The PDK used here is IHP SG13G2 with a modified .lib file: the timing, capacitance and power values were changed, while the .lef, .gds and wire RC files are unchanged. All results below are for the modified .lib, and differ from what the original PDK gives.

[src/rtl/load_pkg.sv]
// Shared types and helpers for the load write-back unit: FSM states, load-size
// encodings and the 16-to-32 sign extension used by the lane extractor.
package load_pkg;

  typedef enum logic [1:0] {
    IDLE = 2'd0,
    ADDR = 2'd1,
    MEM  = 2'd2,
    WB   = 2'd3
  } state_t;

  localparam logic [1:0] LS_BYTE = 2'b00;
  localparam logic [1:0] LS_HALF = 2'b01;
  localparam logic [1:0] LS_WORD = 2'b10;

  function automatic logic [31:0] sext16to32(input logic [15:0] value);
    return {{16{value[15]}}, value};
  endfunction

endpackage

[src/rtl/load_extract.sv]
// Little-endian lane selection plus sign/zero extension of a 32-bit memory word.
module load_extract
  import load_pkg::*;
(
  input  logic [31:0] rdata,
  input  logic [1:0]  addr,
  input  logic [1:0]  size,
  input  logic        is_unsigned,
  output logic [31:0] ext_data
);

  logic [7:0]  lane_byte_s;
  logic [15:0] lane_half_s;

  // Pick the addressed byte/half, then extend to the full word
  always_comb begin
    lane_byte_s = 8'h00;
    lane_half_s = 16'h0000;
    ext_data    = 32'h0000_0000;

    case (addr)
      2'b00:   lane_byte_s = rdata[7:0];
      2'b01:   lane_byte_s = rdata[15:8];
      2'b10:   lane_byte_s = rdata[23:16];
      2'b11:   lane_byte_s = rdata[31:24];
      default: lane_byte_s = 8'h00;
    endcase

    if (addr[1]) begin
      lane_half_s = rdata[31:16];
    end else begin
      lane_half_s = rdata[15:0];
    end

    // Size 2'b11 falls into the word path
    case (size)
      LS_BYTE: begin
        if (is_unsigned) begin
          ext_data = {24'h00_0000, lane_byte_s};
        end else begin
          ext_data = {{24{lane_byte_s[7]}}, lane_byte_s};
        end
      end
      LS_HALF: begin
        if (is_unsigned) begin
          ext_data = {16'h0000, lane_half_s};
        end else begin
          ext_data = sext16to32(lane_half_s);
        end
      end
      default: ext_data = rdata;
    endcase
  end

endmodule

[src/rtl/load_writeback_unit.sv]
// Multi-cycle load sequencer: address generation, handshaked memory read, extraction, write-back.
// Optional macro LOAD_MISALIGN_TRAP_EN adds the misaligned-access trap and its output port.
module load_writeback_unit
  import load_pkg::*;
#(
  parameter int DATA_WIDTH = 32,
  parameter int IMM_WIDTH  = 16,
  parameter int MAX_WAIT   = 15
) (
  input  logic                  clk,
  input  logic                  reset,
  input  logic                  start,
  input  logic [DATA_WIDTH-1:0] base_data,
  input  logic [IMM_WIDTH-1:0]  imm,
  input  logic [1:0]            load_size,
  input  logic                  load_unsigned,
  input  logic [4:0]            dest_reg,
  output logic                  mem_read,
  output logic [DATA_WIDTH-1:0] mem_addr,
  input  logic [DATA_WIDTH-1:0] mem_rdata,
  input  logic                  mem_ready,
  output logic                  reg_write,
  output logic [4:0]            write_reg,
  output logic [DATA_WIDTH-1:0] write_data,
  output logic                  busy,
  output logic                  done,
  output logic                  timeout
`ifdef LOAD_MISALIGN_TRAP_EN
  ,
  output logic                  misaligned
`endif
);

  localparam int CW = $clog2(MAX_WAIT + 1);
  localparam logic [CW-1:0] WAIT_LIMIT = CW'(MAX_WAIT);

  state_t                state_r;
  logic [DATA_WIDTH-1:0] base_r;
  logic [IMM_WIDTH-1:0]  imm_r;
  logic [1:0]            size_r;
  logic                  unsigned_r;
  logic [4:0]            dest_r;
  logic [CW-1:0]         wait_cnt_r;

  logic [DATA_WIDTH-1:0] addr_s;
  logic [CW-1:0]         cnt_next_s;
  logic [31:0]           ext_s;

  assign addr_s     = base_r + {{(DATA_WIDTH-IMM_WIDTH){imm_r[IMM_WIDTH-1]}}, imm_r};
  assign cnt_next_s = wait_cnt_r + CW'(1);

  load_extract u_extract (
    .rdata       (mem_rdata),
    .addr        (mem_addr[1:0]),
    .size        (size_r),
    .is_unsigned (unsigned_r),
    .ext_data    (ext_s)
  );

`ifdef LOAD_MISALIGN_TRAP_EN
  logic misalign_s;

  // Half needs addr[0]==0, word needs addr[1:0]==0
  always_comb begin
    misalign_s = 1'b0;
    case (size_r)
      LS_BYTE: misalign_s = 1'b0;
      LS_HALF: misalign_s = addr_s[0];
      default: misalign_s = |addr_s[1:0];
    endcase
  end
`endif

  // Load sequencer FSM with all outputs registered
  always_ff @(posedge clk or negedge reset) begin
    if (!reset) begin
      state_r    <= IDLE;
      base_r     <= '0;
      imm_r      <= '0;
      size_r     <= 2'b00;
      unsigned_r <= 1'b0;
      dest_r     <= 5'd0;
      wait_cnt_r <= '0;
      mem_read   <= 1'b0;
      mem_addr   <= '0;
      reg_write  <= 1'b0;
      write_reg  <= 5'd0;
      write_data <= '0;
      busy       <= 1'b0;
      done       <= 1'b0;
      timeout    <= 1'b0;
`ifdef LOAD_MISALIGN_TRAP_EN
      misaligned <= 1'b0;
`endif
    end else begin
      case (state_r)
        IDLE: begin
          reg_write <= 1'b0;
          done      <= 1'b0;
          timeout   <= 1'b0;
`ifdef LOAD_MISALIGN_TRAP_EN
          misaligned <= 1'b0;
`endif
          if (start) begin
            base_r     <= base_data;
            imm_r      <= imm;
            size_r     <= load_size;
            unsigned_r <= load_unsigned;
            dest_r     <= dest_reg;
            busy       <= 1'b1;
            state_r    <= ADDR;
          end else begin
            state_r    <= IDLE;
          end
        end
        ADDR: begin
          mem_addr   <= addr_s;
          wait_cnt_r <= '0;
`ifdef LOAD_MISALIGN_TRAP_EN
          if (misalign_s) begin
            misaligned <= 1'b1;
            busy       <= 1'b0;
            state_r    <= IDLE;
          end else begin
            mem_read   <= 1'b1;
            state_r    <= MEM;
          end
`else
          mem_read <= 1'b1;
          state_r  <= MEM;
`endif
        end
        MEM: begin
          if (mem_ready) begin
            mem_read   <= 1'b0;
            write_data <= ext_s;
            write_reg  <= dest_r;
            reg_write  <= (dest_r != 5'd0);
            done       <= 1'b1;
            state_r    <= WB;
          end else if (cnt_next_s == WAIT_LIMIT) begin
            wait_cnt_r <= cnt_next_s;
            mem_read   <= 1'b0;
            timeout    <= 1'b1;
            busy       <= 1'b0;
            state_r    <= IDLE;
          end else begin
            wait_cnt_r <= cnt_next_s;
          end
        end
        WB: begin
          reg_write <= 1'b0;
          done      <= 1'b0;
          busy      <= 1'b0;
          state_r   <= IDLE;
        end
        default: begin
          mem_read  <= 1'b0;
          reg_write <= 1'b0;
          done      <= 1'b0;
          busy      <= 1'b0;
          state_r   <= IDLE;
        end
      endcase
    end
  end

endmodule

[config.mk]
export PLATFORM = ihp-sg13g2
export DESIGN_NAME = load_writeback_unit
export DESIGN_NICKNAME = d
export VERILOG_FILES = /design/src/rtl/load_pkg.sv /design/src/rtl/load_extract.sv /design/src/rtl/load_writeback_unit.sv
export SDC_FILE = /design/constraint.sdc
export NUM_CORES = 1
export LEC_CHECK = 0
export BUFFER_PORTS_ARGS = -buffer_cell sg13g2_buf_2
export CAP_MARGIN = 20
export CORE_AREA = 20 20 181 184
export DETAILED_ROUTE_END_ITERATION = 16
export DIE_AREA = 0 0 201 204
export HOLD_SLACK_MARGIN = 0.15
export LIB_FILES = /design/modified/sg13g2_stdcell_typ_1p20V_25C.lib
export PLACE_DENSITY = 0.72
export REMOVE_ABC_BUFFERS = 1
export SYNTH_ARGS = -nofsm -noshare
export SYNTH_HDL_FRONTEND = slang
export SYNTH_SLANG_ARGS = --single-unit
export TNS_END_PERCENT = 20
[constraint.sdc]
create_clock -name clk -period 2.82 [get_ports clk]
set_clock_uncertainty 0.1 [all_clocks]
set_input_delay 0.282 -clock clk [delete_from_list [all_inputs] [get_ports clk]]
set_output_delay 0.282 -clock clk [all_outputs]
set_load 0.1 [all_outputs]
[ihp-sg13g2_excerpts/config.mk]
# From ihp-sg13g2/config.mk (excerpt)
# A value set with ?= is a default, which the design's own settings replace.
export DONT_USE_CELLS += \
sg13g2_lgcp_1 \
sg13g2_sighold \
sg13g2_slgcp_1 \
sg13g2_dfrbp_2
export MIN_ROUTING_LAYER    ?= Metal2
export MAX_ROUTING_LAYER    ?= Metal5
[ihp-sg13g2_excerpts/tech.lef]
# From ihp-sg13g2/lef/sg13g2_tech.lef (excerpt)
LAYER Metal2
  TYPE ROUTING ;
  DIRECTION VERTICAL ;
  PITCH 0.48 ;
  WIDTH 0.20 ;
END Metal2
LAYER Metal3
  TYPE ROUTING ;
  DIRECTION HORIZONTAL ;
  PITCH 0.42 ;
  WIDTH 0.20 ;
END Metal3
LAYER Metal4
  TYPE ROUTING ;
  DIRECTION VERTICAL ;
  PITCH 0.48 ;
  WIDTH 0.20 ;
END Metal4
LAYER Metal5
  TYPE ROUTING ;
  DIRECTION HORIZONTAL ;
  PITCH 0.42 ;
  WIDTH 0.20 ;
END Metal5
# From ihp-sg13g2/lef/sg13g2_stdcell.lef (excerpt)
SITE CoreSite
  CLASS CORE ;
  SIZE 0.48 BY 3.78 ;
END CoreSite
[ihp-sg13g2_excerpts/setRC.tcl]
# From ihp-sg13g2/setRC.tcl (excerpt)
# Resistance in kohm and capacitance in pF, per um of wire. Final timing uses extracted values instead.
set_layer_rc -layer Metal2 -resistance 2.53519E-03 -capacitance 1.69121E-04
set_layer_rc -layer Metal3 -resistance 1.54329E-03 -capacitance 1.82832E-04
set_layer_rc -layer Metal4 -resistance 6.31424E-04 -capacitance 1.66454E-04
set_layer_rc -layer Metal5 -resistance 6.84051E-04 -capacitance 8.57431E-05
set_wire_rc -signal -resistance 2.07259E-03 -capacitance 1.73072E-04
set_wire_rc -clock -resistance 2.48603E-03 -capacitance 1.44812E-04
[ihp-sg13g2_excerpts/modified/cells.lib]
/* Modified .lib (not the original IHP SG13G2 values) */
/* Excerpt of the modified library that the flow read. It holds, for a selection of cell families,
   the type with the most instances after synthesis (run 1). It also covers part of the worst setup
   path after layout (run 1). Delay tables are given for some arcs of that path, cut to the rows and
   columns near its slews and loads. Of an arc's conditions, only those that set its delay on the
   path are kept. The other tables are samples, cut to their first index points. Everything else is
   left out. */
/* /design/modified/sg13g2_stdcell_typ_1p20V_25C.lib (modified) */
library (sg13g2_stdcell_typ_1p20V_25C) {
  delay_model : table_lookup;
  capacitive_load_unit (1,pf);
  leakage_power_unit : "1pW";
  time_unit : "1ns";
  voltage_unit : "1V";
  input_threshold_pct_fall : 50;
  input_threshold_pct_rise : 50;
  nom_voltage : 1.2;
  output_threshold_pct_fall : 50;
  output_threshold_pct_rise : 50;
  slew_lower_threshold_pct_fall : 20;
  slew_lower_threshold_pct_rise : 20;
  slew_upper_threshold_pct_fall : 80;
  slew_upper_threshold_pct_rise : 80;
  power_lut_template (POWER_7x7ds1) {
    variable_1 : input_transition_time;
    variable_2 : total_output_net_capacitance;
  }
  lu_table_template (TIMING_DELAY_7x7ds1) {
    variable_1 : input_net_transition;
    variable_2 : total_output_net_capacitance;
  }
  power_lut_template (passive_POWER_7x1ds1) {
    variable_1 : input_transition_time;
  }
  cell (sg13g2_a21oi_1) {
    area : 9.072;
    pin (Y) {
      direction : "output";
      function : "!((A1*A2)+B1)";
      timing () {
        related_pin : "A2";
        timing_sense : negative_unate;
        timing_type : combinational;
        cell_fall (TIMING_DELAY_7x7ds1) {
          index_1 ("0.174, 0.3294");
          index_2 ("0.001, 0.0234");
          values ( \
            "0.141757, 0.322281", \
            "0.182568, 0.404948" \
          );
        }
      }
    }
    pin (A1) {
      direction : "input";
      capacitance : 0.00298378;
    }
    pin (A2) {
      direction : "input";
      capacitance : 0.003019;
    }
    pin (B1) {
      direction : "input";
      capacitance : 0.00284951;
    }
  }
  cell (sg13g2_a22oi_1) {
    area : 10.8486;
    cell_leakage_power : 144.42;
    pin (Y) {
      direction : "output";
      function : "!((A1*A2)+(B1*B2))";
    }
    pin (A1) {
      direction : "input";
      capacitance : 0.00307257;
    }
    pin (A2) {
      direction : "input";
      capacitance : 0.00306473;
    }
    pin (B1) {
      direction : "input";
      capacitance : 0.00300749;
    }
    pin (B2) {
      direction : "input";
      capacitance : 0.00298524;
    }
  }
  cell (sg13g2_and2_1) {
    area : 9.072;
    cell_leakage_power : 123.849;
    pin (X) {
      direction : "output";
      function : "(A*B)";
    }
    pin (A) {
      direction : "input";
      capacitance : 0.00239001;
    }
    pin (B) {
      direction : "input";
      capacitance : 0.00238395;
    }
  }
  cell (sg13g2_and3_2) {
    area : 12.7008;
    pin (X) {
      direction : "output";
      function : "(A*B*C)";
      timing () {
        related_pin : "C";
        timing_sense : positive_unate;
        timing_type : combinational;
        cell_rise (TIMING_DELAY_7x7ds1) {
          index_1 ("0.0966, 0.174");
          index_2 ("0.0468, 0.078");
          values ( \
            "0.385868, 0.457833", \
            "0.423987, 0.496081" \
          );
        }
      }
    }
    pin (A) {
      direction : "input";
      capacitance : 0.00240119;
    }
    pin (B) {
      direction : "input";
      capacitance : 0.00237252;
    }
    pin (C) {
      direction : "input";
      capacitance : 0.00237617;
    }
  }
  cell (sg13g2_buf_1) {
    area : 7.2576;
    cell_leakage_power : 140.103;
    pin (X) {
      direction : "output";
      function : "A";
      timing () {
        related_pin : "A";
        timing_sense : positive_unate;
        timing_type : combinational;
        cell_rise (TIMING_DELAY_7x7ds1) {
          index_1 ("0.0186, 0.0966, 0.174");
          index_2 ("0.001, 0.0234, 0.039");
          values ( \
            "0.0452278, 0.104937, 0.144591", \
            "0.0755066, 0.135797, 0.175516", \
            "0.0944471, 0.155409, 0.195052" \
          );
        }
      }
    }
    pin (A) {
      direction : "input";
      capacitance : 0.00303294;
    }
  }
  cell (sg13g2_dfrbpq_1) {
    area : 48.9888;
    cell_leakage_power : 352.256;
    pin (Q) {
      direction : "output";
      function : "IQ";
      timing () {
        related_pin : "CLK";
        timing_sense : non_unate;
        timing_type : rising_edge;
        cell_rise (TIMING_DELAY_7x7ds1) {
          index_1 ("0.0186, 0.0966, 0.174");
          index_2 ("0.0234, 0.039, 0.0648");
          values ( \
            "0.319041, 0.381416, 0.484908", \
            "0.373971, 0.436513, 0.53949", \
            "0.41076, 0.473286, 0.576248" \
          );
        }
      }
    }
    pin (CLK) {
      direction : "input";
      capacitance : 0.00282507;
      internal_power () {
        rise_power (passive_POWER_7x1ds1) {
          index_1 ("0.0186, 0.0966, 0.174");
          values ( \
            "0.0123724, 0.0119398, 0.0119693" \
          );
        }
      }
    }
    pin (D) {
      direction : "input";
      capacitance : 0.00144801;
    }
    pin (RESET_B) {
      direction : "input";
      capacitance : 0.00518839;
    }
    ff (IQ,IQN) {
      clear : "RESET_B'";
      clocked_on : "CLK";
      next_state : "D";
    }
  }
  cell (sg13g2_inv_1) {
    area : 5.4432;
    cell_leakage_power : 43.4722;
    pin (Y) {
      direction : "output";
      function : "!(A)";
      timing () {
        related_pin : "A";
        timing_sense : negative_unate;
        timing_type : combinational;
        cell_rise (TIMING_DELAY_7x7ds1) {
          index_1 ("0.0186, 0.0966, 0.174");
          index_2 ("0.001, 0.0234, 0.039");
          values ( \
            "0.0347543, 0.143476, 0.216552", \
            "0.0673184, 0.215271, 0.291258", \
            "0.0835862, 0.272141, 0.356991" \
          );
        }
      }
    }
    pin (A) {
      direction : "input";
      capacitance : 0.00384238;
    }
  }
  cell (sg13g2_mux2_1) {
    area : 18.144;
    cell_leakage_power : 337.484;
    pin (X) {
      direction : "output";
      function : "(!S*A0)+(S*A1)";
      timing () {
        related_pin : "S";
        timing_sense : negative_unate;
        timing_type : combinational;
        when : "(A0 * !A1)";
        cell_fall (TIMING_DELAY_7x7ds1) {
          index_1 ("0.174, 0.3294, 0.6408");
          index_2 ("0.001, 0.0234");
          values ( \
            "0.257044, 0.344673", \
            "0.29763, 0.385385", \
            "0.356995, 0.444781" \
          );
        }
      }
      internal_power () {
        related_pin : "S";
        rise_power (POWER_7x7ds1) {
          index_1 ("0.0186, 0.0966, 0.174");
          index_2 ("0.001, 0.0234, 0.039");
          values ( \
            "0.0114367, 0.0119163, 0.0119509", \
            "0.0113216, 0.0117769, 0.0118505", \
            "0.0112823, 0.0116484, 0.011726" \
          );
        }
      }
    }
    pin (A0) {
      direction : "input";
      capacitance : 0.00266933;
    }
    pin (A1) {
      direction : "input";
      capacitance : 0.00276923;
    }
    pin (S) {
      direction : "input";
      capacitance : 0.0048483;
    }
  }
  cell (sg13g2_nand2_1) {
    area : 7.2576;
    cell_leakage_power : 65.8089;
    pin (Y) {
      direction : "output";
      function : "!(A*B)";
      timing () {
        related_pin : "A";
        timing_sense : negative_unate;
        timing_type : combinational;
        cell_rise (TIMING_DELAY_7x7ds1) {
          index_1 ("0.0186, 0.0966");
          index_2 ("0.001, 0.0234, 0.039");
          values ( \
            "0.0388478, 0.148531, 0.222464", \
            "0.0747366, 0.221467, 0.298038" \
          );
        }
      }
    }
    pin (A) {
      direction : "input";
      capacitance : 0.00357855;
    }
    pin (B) {
      direction : "input";
      capacitance : 0.00369287;
    }
  }
  cell (sg13g2_nor2_1) {
    area : 7.2576;
    cell_leakage_power : 93.7036;
    pin (Y) {
      direction : "output";
      function : "!(A+B)";
      timing () {
        related_pin : "A";
        timing_sense : negative_unate;
        timing_type : combinational;
        cell_rise (TIMING_DELAY_7x7ds1) {
          index_1 ("0.0186, 0.0966");
          index_2 ("0.001, 0.0234");
          values ( \
            "0.0633413, 0.261105", \
            "0.099072, 0.3081" \
          );
        }
      }
    }
    pin (A) {
      direction : "input";
      capacitance : 0.0026758;
    }
    pin (B) {
      direction : "input";
      capacitance : 0.00256877;
    }
  }
  cell (sg13g2_o21ai_1) {
    area : 9.072;
    cell_leakage_power : 131.706;
    pin (Y) {
      direction : "output";
      function : "!((A1+A2)*B1)";
      timing () {
        related_pin : "A2";
        timing_sense : negative_unate;
        timing_type : combinational;
        cell_rise (TIMING_DELAY_7x7ds1) {
          index_1 ("0.0186, 0.0966");
          index_2 ("0.001, 0.0234, 0.039");
          values ( \
            "0.0742744, 0.274782, 0.411145", \
            "0.11163, 0.32003, 0.456839" \
          );
        }
      }
      internal_power () {
        related_pin : "B1";
        rise_power (POWER_7x7ds1) {
          index_1 ("0.0186, 0.0966");
          index_2 ("0.001, 0.0234");
          values ( \
            "0.00157079, 0.00204713", \
            "0.00142854, 0.00182821" \
          );
        }
      }
    }
    pin (A1) {
      direction : "input";
      capacitance : 0.00320297;
    }
    pin (A2) {
      direction : "input";
      capacitance : 0.00317357;
    }
    pin (B1) {
      direction : "input";
      capacitance : 0.00304915;
    }
  }
  cell (sg13g2_or3_1) {
    area : 12.7008;
    cell_leakage_power : 89.0038;
    pin (X) {
      direction : "output";
      function : "(A+B+C)";
      timing () {
        related_pin : "A";
        timing_sense : positive_unate;
        timing_type : combinational;
        cell_rise (TIMING_DELAY_7x7ds1) {
          index_1 ("0.0186, 0.0966, 0.174");
          index_2 ("0.001, 0.0234");
          values ( \
            "0.0677842, 0.138807", \
            "0.110714, 0.182151", \
            "0.139901, 0.212484" \
          );
        }
      }
    }
    pin (A) {
      direction : "input";
      capacitance : 0.00298336;
    }
    pin (B) {
      direction : "input";
      capacitance : 0.00290677;
    }
    pin (C) {
      direction : "input";
      capacitance : 0.00276354;
    }
  }
  cell (sg13g2_xnor2_1) {
    area : 14.5152;
    cell_leakage_power : 198.662;
    pin (Y) {
      direction : "output";
      function : "!(A^B)";
      timing () {
        related_pin : "B";
        timing_sense : positive_unate;
        timing_type : combinational;
        when : "A";
        cell_fall (TIMING_DELAY_7x7ds1) {
          index_1 ("0.0186, 0.0966");
          index_2 ("0.001, 0.0234, 0.039");
          values ( \
            "0.0762563, 0.172981, 0.240421", \
            "0.110195, 0.209478, 0.277151" \
          );
        }
      }
    }
    pin (A) {
      direction : "input";
      capacitance : 0.0053407;
    }
    pin (B) {
      direction : "input";
      capacitance : 0.00483389;
    }
  }
}
(results with the modified .lib)
* The excerpt's cells in the synthesized netlist (run 1)
** Cells by type
- dfrbpq_1 :: count 136, area 6662.5 µm²
- nand2_1 :: count 78, area 566.1 µm²
- o21ai_1 :: count 75, area 680.4 µm²
- mux2_1 :: count 69, area 1251.9 µm²
- a22oi_1 :: count 39, area 423.1 µm²
- inv_1 :: count 35, area 190.5 µm²
- a21oi_1 :: count 33, area 299.4 µm²
- xnor2_1 :: count 32, area 464.5 µm²
- buf_1 :: count 31, area 225.0 µm²
- nor2_1 :: count 29, area 210.5 µm²
- and2_1 :: count 8, area 72.6 µm²
- or3_1 :: count 3, area 38.1 µm²
- and3_2 :: count 1, area 12.7 µm²
- other types (26) :: count 135, area 1613.0 µm²
- all cells :: count 704, area 12710.2 µm²

* Slew, load and delay along the final worst setup path (run 1)
Loads are pin plus wire capacitance. Wire resistance can move a delay away from a plain table lookup.
** Launch
- Kind :: register to register
- Launch clock arrival :: 0.3702 ns
** Arcs
- dfrbpq_1 :: timing arc CLK -> Q, transitions rise -> rise, wire delay to the input 0.0000 ns, input transition 0.0213 ns, fanout 6, load 0.0240 pF, cell delay 0.3232 ns
- xor2_1 :: timing arc B -> X, transitions rise -> rise, wire delay to the input 0.0001 ns, input transition 0.1487 ns, fanout 4, load 0.0210 pF, cell delay 0.2516 ns
- a21oi_1 :: timing arc A2 -> Y, transitions rise -> fall, wire delay to the input 0.0003 ns, input transition 0.2128 ns, fanout 1, load 0.0058 pF, cell delay 0.1932 ns
- o21ai_1 :: timing arc A1 -> Y, transitions fall -> rise, wire delay to the input 0.0001 ns, input transition 0.1264 ns, fanout 1, load 0.0041 pF, cell delay 0.1591 ns
- o21ai_1 :: timing arc B1 -> Y, transitions rise -> fall, wire delay to the input 0.0000 ns, input transition 0.1156 ns, fanout 5, load 0.0276 pF, cell delay 0.2422 ns
- o21ai_1 :: timing arc A1 -> Y, transitions fall -> rise, wire delay to the input 0.0006 ns, input transition 0.2312 ns, fanout 2, load 0.0081 pF, cell delay 0.2291 ns
- and3_2 :: timing arc C -> X, transitions rise -> rise, wire delay to the input 0.0000 ns, input transition 0.1717 ns, fanout 8, load 0.0542 pF, cell delay 0.4395 ns
- mux2_1 :: timing arc S -> X, transitions rise -> fall, wire delay to the input 0.0011 ns, input transition 0.2050 ns, fanout 1, load 0.0068 pF, cell delay 0.2880 ns
- xnor2_1 :: timing arc B -> Y, transitions fall -> fall, wire delay to the input 0.0001 ns, input transition 0.0612 ns, fanout 1, load 0.0034 pF, cell delay 0.1054 ns
- o21ai_1 :: timing arc A2 -> Y, transitions fall -> rise, wire delay to the input 0.0000 ns, input transition 0.0556 ns, fanout 1, load 0.0022 pF, cell delay 0.1029 ns
** End of the path
- Arrival :: 2.7067 ns
- Data required time :: 2.8768 ns
- Setup slack :: 0.1701 ns

(results with the modified .lib)
==> results of run 1 <==
-- worst max-delay path, stage by stage (launching register included) --
cell      delay [ns]
dfrbpq_1        0.32
xor2_1          0.25
a21oi_1         0.19
o21ai_1         0.16
o21ai_1         0.24
o21ai_1         0.23
and3_2          0.44
mux2_1          0.29
xnor2_1         0.11
o21ai_1         0.10
-- logic make-up (layout without fill, tap and decap cells) --
family | count (synthesis) | after routing
buf+inv | 80 | 417
compound gates | 174 | 174
simple gates | 197 | 197
xor+xnor | 46 | 46
flops | 136 | 136
mux | 71 | 71
-- routing by layer --
metal   GRT usage  wire length, um
Metal2      0.232            15600
Metal3      0.147            12600
Metal4          0              624
Metal5          0                2
-- final timing paths --
path | startpoint | to | slack [ns] | cells past startpoint
worst max-delay path | imm_r[8]$_DFFE_PN0P_ | mem_addr[30]$_DFFE_PN0P_ | 0.17 | 9
worst min-delay path | mem_rdata[15] | write_data[15]$_DFFE_PN0P_ | 0.18 | 3
worst max register to register | imm_r[8]$_DFFE_PN0P_ | mem_addr[30]$_DFFE_PN0P_ | 0.17 | 9
worst min register to register | mem_addr[15]$_DFFE_PN0P_ | mem_addr[15]$_DFFE_PN0P_ | 0.34 | 2
max in group asynchronous | reset | imm_r[1]$_DFFE_PN0P_ | 1.45 | 5
min in group asynchronous | reset | base_r[16]$_DFFE_PN0P_ | 0.41 | 2
-- per-stage QoR --
step                      std cells  setup TNS [ns]  power, W  setup WS (ns)
after floorplan                 660          -51.08   0.00864          -1.64
after global placement          899               0   0.00962          0.102
after detailed placement        899               0   0.00968         0.0501
after CTS                      1040               0    0.0127         0.0249
after global routing           1041         -0.0412    0.0132        -0.0181
final                          1041               0    0.0127          0.170
-- synthesized netlist by cell type (all sizes together) --
| library cell | count | area, um2 |
|---|---|---|
| and2 | 9 | 83.5 |
| nand3b | 3 | 38.1 |
| nor2 | 30 | 221 |
| or2 | 3 | 27.2 |
| nand2 | 78 | 566 |
| mux4 | 1 | 38.1 |
| xor2 | 14 | 203 |
| dlygate4sd2 | 2 | 29.0 |
| mux2 | 70 | 1270 |
| nand3 | 11 | 99.8 |
| a21oi | 34 | 314 |
| nand4 | 3 | 32.7 |
| nor2b | 16 | 145 |
| nand2b | 12 | 120 |
| nor3 | 16 | 167 |
| and3 | 4 | 50.8 |
| nor4 | 8 | 109 |
| a221oi | 9 | 131 |
| or4 | 1 | 14.5 |
| xnor2 | 32 | 464 |
| o21ai | 75 | 680 |
| inv | 36 | 198 |
| or3 | 3 | 38.1 |
| a21o | 17 | 216 |
| buf | 42 | 367 |
| a22oi | 39 | 423 |
| dfrbpq | 136 | 6660 |
-- power groups by stage --
stage | sequential [W] | clock, W | combinational [W]
CTS | 0.00495 | 0.00289 | 0.00483
global route | 0.00504 | 0.00300 | 0.00518
detailed placement | 0.00496 | 0 | 0.00472
finish | 0.00495 | 0.00288 | 0.00485
global placement | 0.00494 | 0 | 0.00468
floorplan | 0.00649 | 0 | 0.00215
-- final cells by class --
type	instances	area (um2)
Clock buffer	57	1560
Fill cell	1122	8230
Inverter	36	198
Multi-Input combinational cell	488	5460
Sequential cell	136	6660
Timing Repair Buffer	324	3420
-- what timing repair did --
action	4_1_cts	5_1_grt
endpoints found under the hold margin	85	0
resized for setup	0	1
hold buffers	84	0
setup buffers	0	1
setup endpoints to repair	0	13
==> results.sh, run 1 <==
export IMPL_status="finished with violations"
export IMPL_violations="max-fanout violations"
export IMPL_synth_seq_area_share=0.524
export IMPL_layout_commonest_cell="buf_2"
export IMPL_synth_xor_area_frac=0.0525
export IMPL_fmax_ghz=0.377
export IMPL_fin_util=0.678
export IMPL_whs_ns=0.181
export IMPL_grt_antenna_before_repair=0
export IMPL_worstPathMaxFanout=8
export IMPL_h_tree_depth=5
export IMPL_drv_fanout=1
export IMPL_grt_overflow_total=0
export IMPL_core_rowCount=42
export IMPL_synthMuxAreaShare=0.103
export IMPL_hold_violations=0
export IMPL_gp_congestion=0.534
export IMPL_die_height_um=204
export IMPL_top_regs="base_r (32), mem_addr (32), write_data (32)"
export IMPL_synthCells=704
export IMPL_syn_to_final_growth_pct=36.1
export IMPL_end_kind="flop"
export IMPL_cts_path_max_buffers=3
export IMPL_core_area_um2=25500
export IMPL_clock_root_buffer="buf_8"
export IMPL_yosysWarnings=1
export IMPL_pin_count=166
export IMPL_period_share=0.940
export IMPL_critPathKind="reg -> reg"
export IMPL_setup_viol=0
export IMPL_switchingPower_w=0.00451
export IMPL_power_frac_seq=0.390
export IMPL_tightest_slew_ns=0.484
export IMPL_hp_class="in -> reg"
export IMPL_p_leak_nw=815
export IMPL_final_min_clock_period_ns=2.65
export IMPL_grt_pass1_vias=6310
export IMPL_cts_tree="done"
export IMPL_drt_iter0_markers=390
export IMPL_wl_per_cell_um=27.7
export IMPL_insertion_delay_ns=0.37
export IMPL_placed_cell_area_um2=14400
export IMPL_slew_headroom=0.807
export IMPL_drcViolationCount=0
export IMPL_design_area_um2=17300
export IMPL_final_cell_mix="buf_2 (169), dfrbpq_1 (136), dlygate4sd3_1 (84), buf_1 (79), nand2_1 (78)"
export IMPL_die_w_um=201
export IMPL_viasPerCell=5.87
export IMPL_via_count=6113
export IMPL_synth_seq_cells=136
export IMPL_grt_start_max_net_pins=17
export IMPL_grt_first_pass_wirelength_um=43600
export IMPL_tap_cells=0
export IMPL_rsz0062_at_grt="true"
export IMPL_final_antenna_net_count=0
export IMPL_slew_violations=0
export IMPL_portBuffers=165
export IMPL_ir_worst_vdd_mv=12.1
export IMPL_nets=1127
export IMPL_syn_area_per_cell_um2=18.1
export IMPL_cap_violations=0
export IMPL_drt_wl_total_um=28800
export IMPL_start_util=0.498
export IMPL_numCtsBuffers=49
export IMPL_dr_pass1_iters=4
export IMPL_switching_share=0.355
export IMPL_clkSlewWorstSetupHoldPaths_ns=0.02
export IMPL_p_int_w=0.00818
export IMPL_cp_start_kind="flop"
export IMPL_crit_required_ns=2.88
export IMPL_powerDensity_nw_per_um2=733
export IMPL_synth_simple_area_share=0.135
export IMPL_p_clk_frac=0.227
export IMPL_syn_area_um2=12700
export IMPL_post_dp_hpwl_um=20700
export IMPL_grtUsageTotal=0.0928
export IMPL_drive_gt1_frac=0.223
export IMPL_comb_power_share=0.383
export IMPL_synth_comb_area_leader="compound AO/OA/AOI/OAI gates"
export IMPL_diodes=0
export IMPL_ys_types=39
export IMPL_synth_compound_area_share=0.139
export IMPL_clock_sinks=136
export IMPL_die_area_um2=41000
export IMPL_arrival_ns=2.71
No activity file was read; power rests on OpenSTA's default activity.
==> inputs of run 2 (changes only) <==
--- a/config.mk
+++ b/config.mk
@@ -5,6 +5,7 @@
 export SDC_FILE = /design/constraint.sdc
 export NUM_CORES = 1
 export LEC_CHECK = 0
+export ABC_AREA = 1
 export BUFFER_PORTS_ARGS = -buffer_cell sg13g2_buf_2
 export CAP_MARGIN = 20
 export CORE_AREA = 20 20 181 184
(results with the modified .lib)
==> results.sh, run 2 <==
export IMPL_portBuffers=165
export IMPL_hp_class="in -> reg"
export IMPL_worstPathMaxFanout=3
export IMPL_die_w_um=201
export IMPL_layout_commonest_cell="buf_2"
export IMPL_drcViolationCount=0
export IMPL_grt_antenna_before_repair=0
export IMPL_synthTopCellsByCount="dfrbpq_1 (136), inv_1 (128), nor2_1 (106)"
export IMPL_dpl_worst_slack_ns=-0.644
export IMPL_power_frac_seq=0.363
export IMPL_rsz0062_at_grt="true"
export IMPL_gp_congestion=0.519
export IMPL_r2r_start="imm_r[1]$_DFFE_PN0P_"
export IMPL_clkSlewWorstSetupHoldPaths_ns=0.02
export IMPL_yosysMostFrequentCell="dfrbpq_1"
export IMPL_violations="max-fanout violations, negative setup slack"
export IMPL_clock_sinks=136
export IMPL_synthCells=818
export IMPL_fmax_ghz=0.299
export IMPL_comb_power_share=0.416
export IMPL_start_util=0.499
export IMPL_cp_common_cell="nor2b_2"
export IMPL_core_area_um2=25500
export IMPL_grtUsageTotal=0.0915
export IMPL_crit_required_ns=2.91
export IMPL_numCtsBuffers=49
export IMPL_end_kind="flop"
export IMPL_yosys_area_top_type="dfrbpq_1"
export IMPL_switchingPower_w=0.00476
export IMPL_cp_top_family="simple AND/OR/NAND/NOR gates"
export IMPL_syn_area_um2=12700
export IMPL_critPathKind="reg -> reg"
export IMPL_dr_pass1_iters=5
export IMPL_cts_tree="done"
export IMPL_path_buf_inv=0
export IMPL_synthTopCellsByArea="dfrbpq_1 (52%), o21ai_1 (6.8%), nor2_1 (6.0%)"
export IMPL_period_share=1.19
export IMPL_nets=1300
export IMPL_cts_path_max_buffers=3
export IMPL_powerDensity_nw_per_um2=731
export IMPL_via_count=6589
export IMPL_post_dp_hpwl_um=21100
export IMPL_drv_fanout=1
export IMPL_diodes=0
export IMPL_slew_headroom=0.788
export IMPL_synth_seq_cells=136
export IMPL_critPathLaunch="imm_r[1]$_DFFE_PN0P_"
export IMPL_die_area_um2=41000
export IMPL_p_clk_frac=0.220
export IMPL_setup_viol=17
export IMPL_cap_violations=0
export IMPL_grt_pass1_vias=6646
export IMPL_die_height_um=204
export IMPL_drt_iter0_markers=313
export IMPL_slew_violations=0
export IMPL_syn_area_per_cell_um2=15.6
export IMPL_cpMaxStageDelayCell="dfrbpq_1"
export IMPL_p_int_w=0.00823
export IMPL_viasPerCell=5.43
export IMPL_switching_share=0.366
export IMPL_whs_ns=0.176
export IMPL_grt_first_pass_wirelength_um=43400
export IMPL_h_tree_depth=5
export IMPL_clock_root_buffer="buf_8"
export IMPL_final_min_clock_period_ns=3.34
export IMPL_tap_cells=0
export IMPL_arrival_ns=3.43
export IMPL_yosysWarnings=1
export IMPL_pin_count=166
export IMPL_final_cell_mix="buf_2 (170), buf_1 (136), dfrbpq_1 (133), inv_1 (128), nor2_1 (104)"
export IMPL_final_antenna_net_count=0
export IMPL_insertion_delay_ns=0.37
export IMPL_ys_types=24
export IMPL_drive_gt1_frac=0.213
export IMPL_critPathMaxStageDelay_ns=0.30
export IMPL_ir_worst_vdd_mv=6.73
export IMPL_hold_violations=0
export IMPL_status="finished with violations"
export IMPL_hold_start="mem_rdata[21]"
export IMPL_fin_ws_ns=-0.524
export IMPL_cp_start_kind="flop"
export IMPL_synth_ff_type="dfrbpq_1"
export IMPL_tightest_slew_ns=0.531
export IMPL_grt_start_max_net_pins=17
export IMPL_wl_per_cell_um=23.1
export IMPL_synth_seq_area_share=0.524
export IMPL_top_regs="base_r (32), mem_addr (32), write_data (32)"
export IMPL_p_leak_nw=756
export IMPL_syn_to_final_growth_pct=39.7
export IMPL_grt_overflow_total=0
export IMPL_drt_wl_total_um=28000
export IMPL_core_rowCount=42
export IMPL_yosysTopAreaCellShare=0.524
==> run 2: changes by cell type in the layout (fill, tap and decap cells not counted), moves of 14 or more <==
cell and delta:
a21oi_1 +45, a22oi_1 -14, buf_1 +57, inv_1 +93, mux2_1 -46, nor2_1 +75, nor2b_2 +24, o21ai_1 +21
==> run 2: worst register-to-register path: stages, from the launching register on <==
cell	delay, ns
dfrbpq_1	0.30
nor2_2	0.09
o21ai_1	0.19
nor2b_2	0.11
nor3_2	0.19
nor2b_2	0.10
nor2b_2	0.11
nor2b_2	0.08
nor3_2	0.16
nor2b_2	0.10
nor2b_2	0.10
nor2b_2	0.08
nor2b_2	0.11
nor2b_2	0.09
nor2b_2	0.10
nor2b_2	0.08
nor2b_2	0.11
nor2b_2	0.09
nor2b_2	0.10
nor2b_2	0.08
nor2b_2	0.08
nor2b_2	0.08
nor2b_2	0.10
nor2b_2	0.09
o21ai_1	0.16
xnor2_1	0.13
o21ai_1	0.08
==> run 2: power groups by stage <==
stage / clock, W / sequential (W) / combinational [W]
after detailed placement: 0 / 0.00473 / 0.00515
after global placement: 0 / 0.00471 / 0.00508
final: 0.00286 / 0.00472 / 0.00541
after global routing: 0.00298 / 0.00480 / 0.00584
after CTS: 0.00289 / 0.00472 / 0.00538
after floorplan: 0 / 0.00632 / 0.00235
==> run 2: kinds of logic after synthesis <==
kind of cell | synth area share
buffers and inverters | 0.0759
flip-flops | 0.524
XOR/XNOR | 0.0570
AO/OA/AOI/OAI | 0.163
AND/OR/NAND/NOR | 0.148
multiplexers | 0.0328
==> run 2: path summary, 6_finish.rpt <==
kind	to	slack [ns]	cells past startpoint
min in group asynchronous	base_r[10]$_DFFE_PN0P_	0.45	2
worst max-delay path	mem_addr[31]$_DFFE_PN0P_	-0.52	26
worst min register to register	timeout$_DFFE_PN0P_	0.32	2
max in group asynchronous	write_data[14]$_DFFE_PN0P_	1.43	5
worst min-delay path	write_data[21]$_DFFE_PN0P_	0.18	3
worst max register to register	mem_addr[31]$_DFFE_PN0P_	-0.52	26
==> run 2: layout make-up <==
type,instances,area (um2)
Fill cell,1190,7750
Sequential cell,136,6670
Multi-Input combinational cell,519,5140
Timing Repair Buffer,374,3710
Clock buffer,57,1560
Inverter,128,697
==> run 2: repair_timing <==
item / 4_1_cts / 5_1_grt
hold endpoints to repair: 71 / 0
hold buffers: 75 / 0
gates resized for setup: 8 / 6
setup buffers: 16 / 1
pin swaps: 2 / 6
setup endpoints to repair: 16 / 18
==> run 2: stage by stage <==
stage                     total power (W)  area [um2]  setup TNS, ns  instances  utilization
final                              0.0130       17800          -6.07       1214        0.696
after global routing               0.0136       17800         -11.67       1214        0.696
after CTS                          0.0130       17800          -5.23       1214        0.696
after detailed placement          0.00988       14800          -5.57       1066        0.581
after global placement            0.00979       14800          -3.13       1066        0.581
after floorplan                   0.00867       12500        -132.65        783            -
==> run 2: per-layer routing <==
metal | global-route usage | routed length, um | up-vias
Metal1 | - | - | 3554
Metal3 | 0.133 | 11500 | 172
Metal5 | 0 | 0 | -
Metal2 | 0.239 | 15400 | 2863
Metal4 | 0.00404 | 1130 | 0
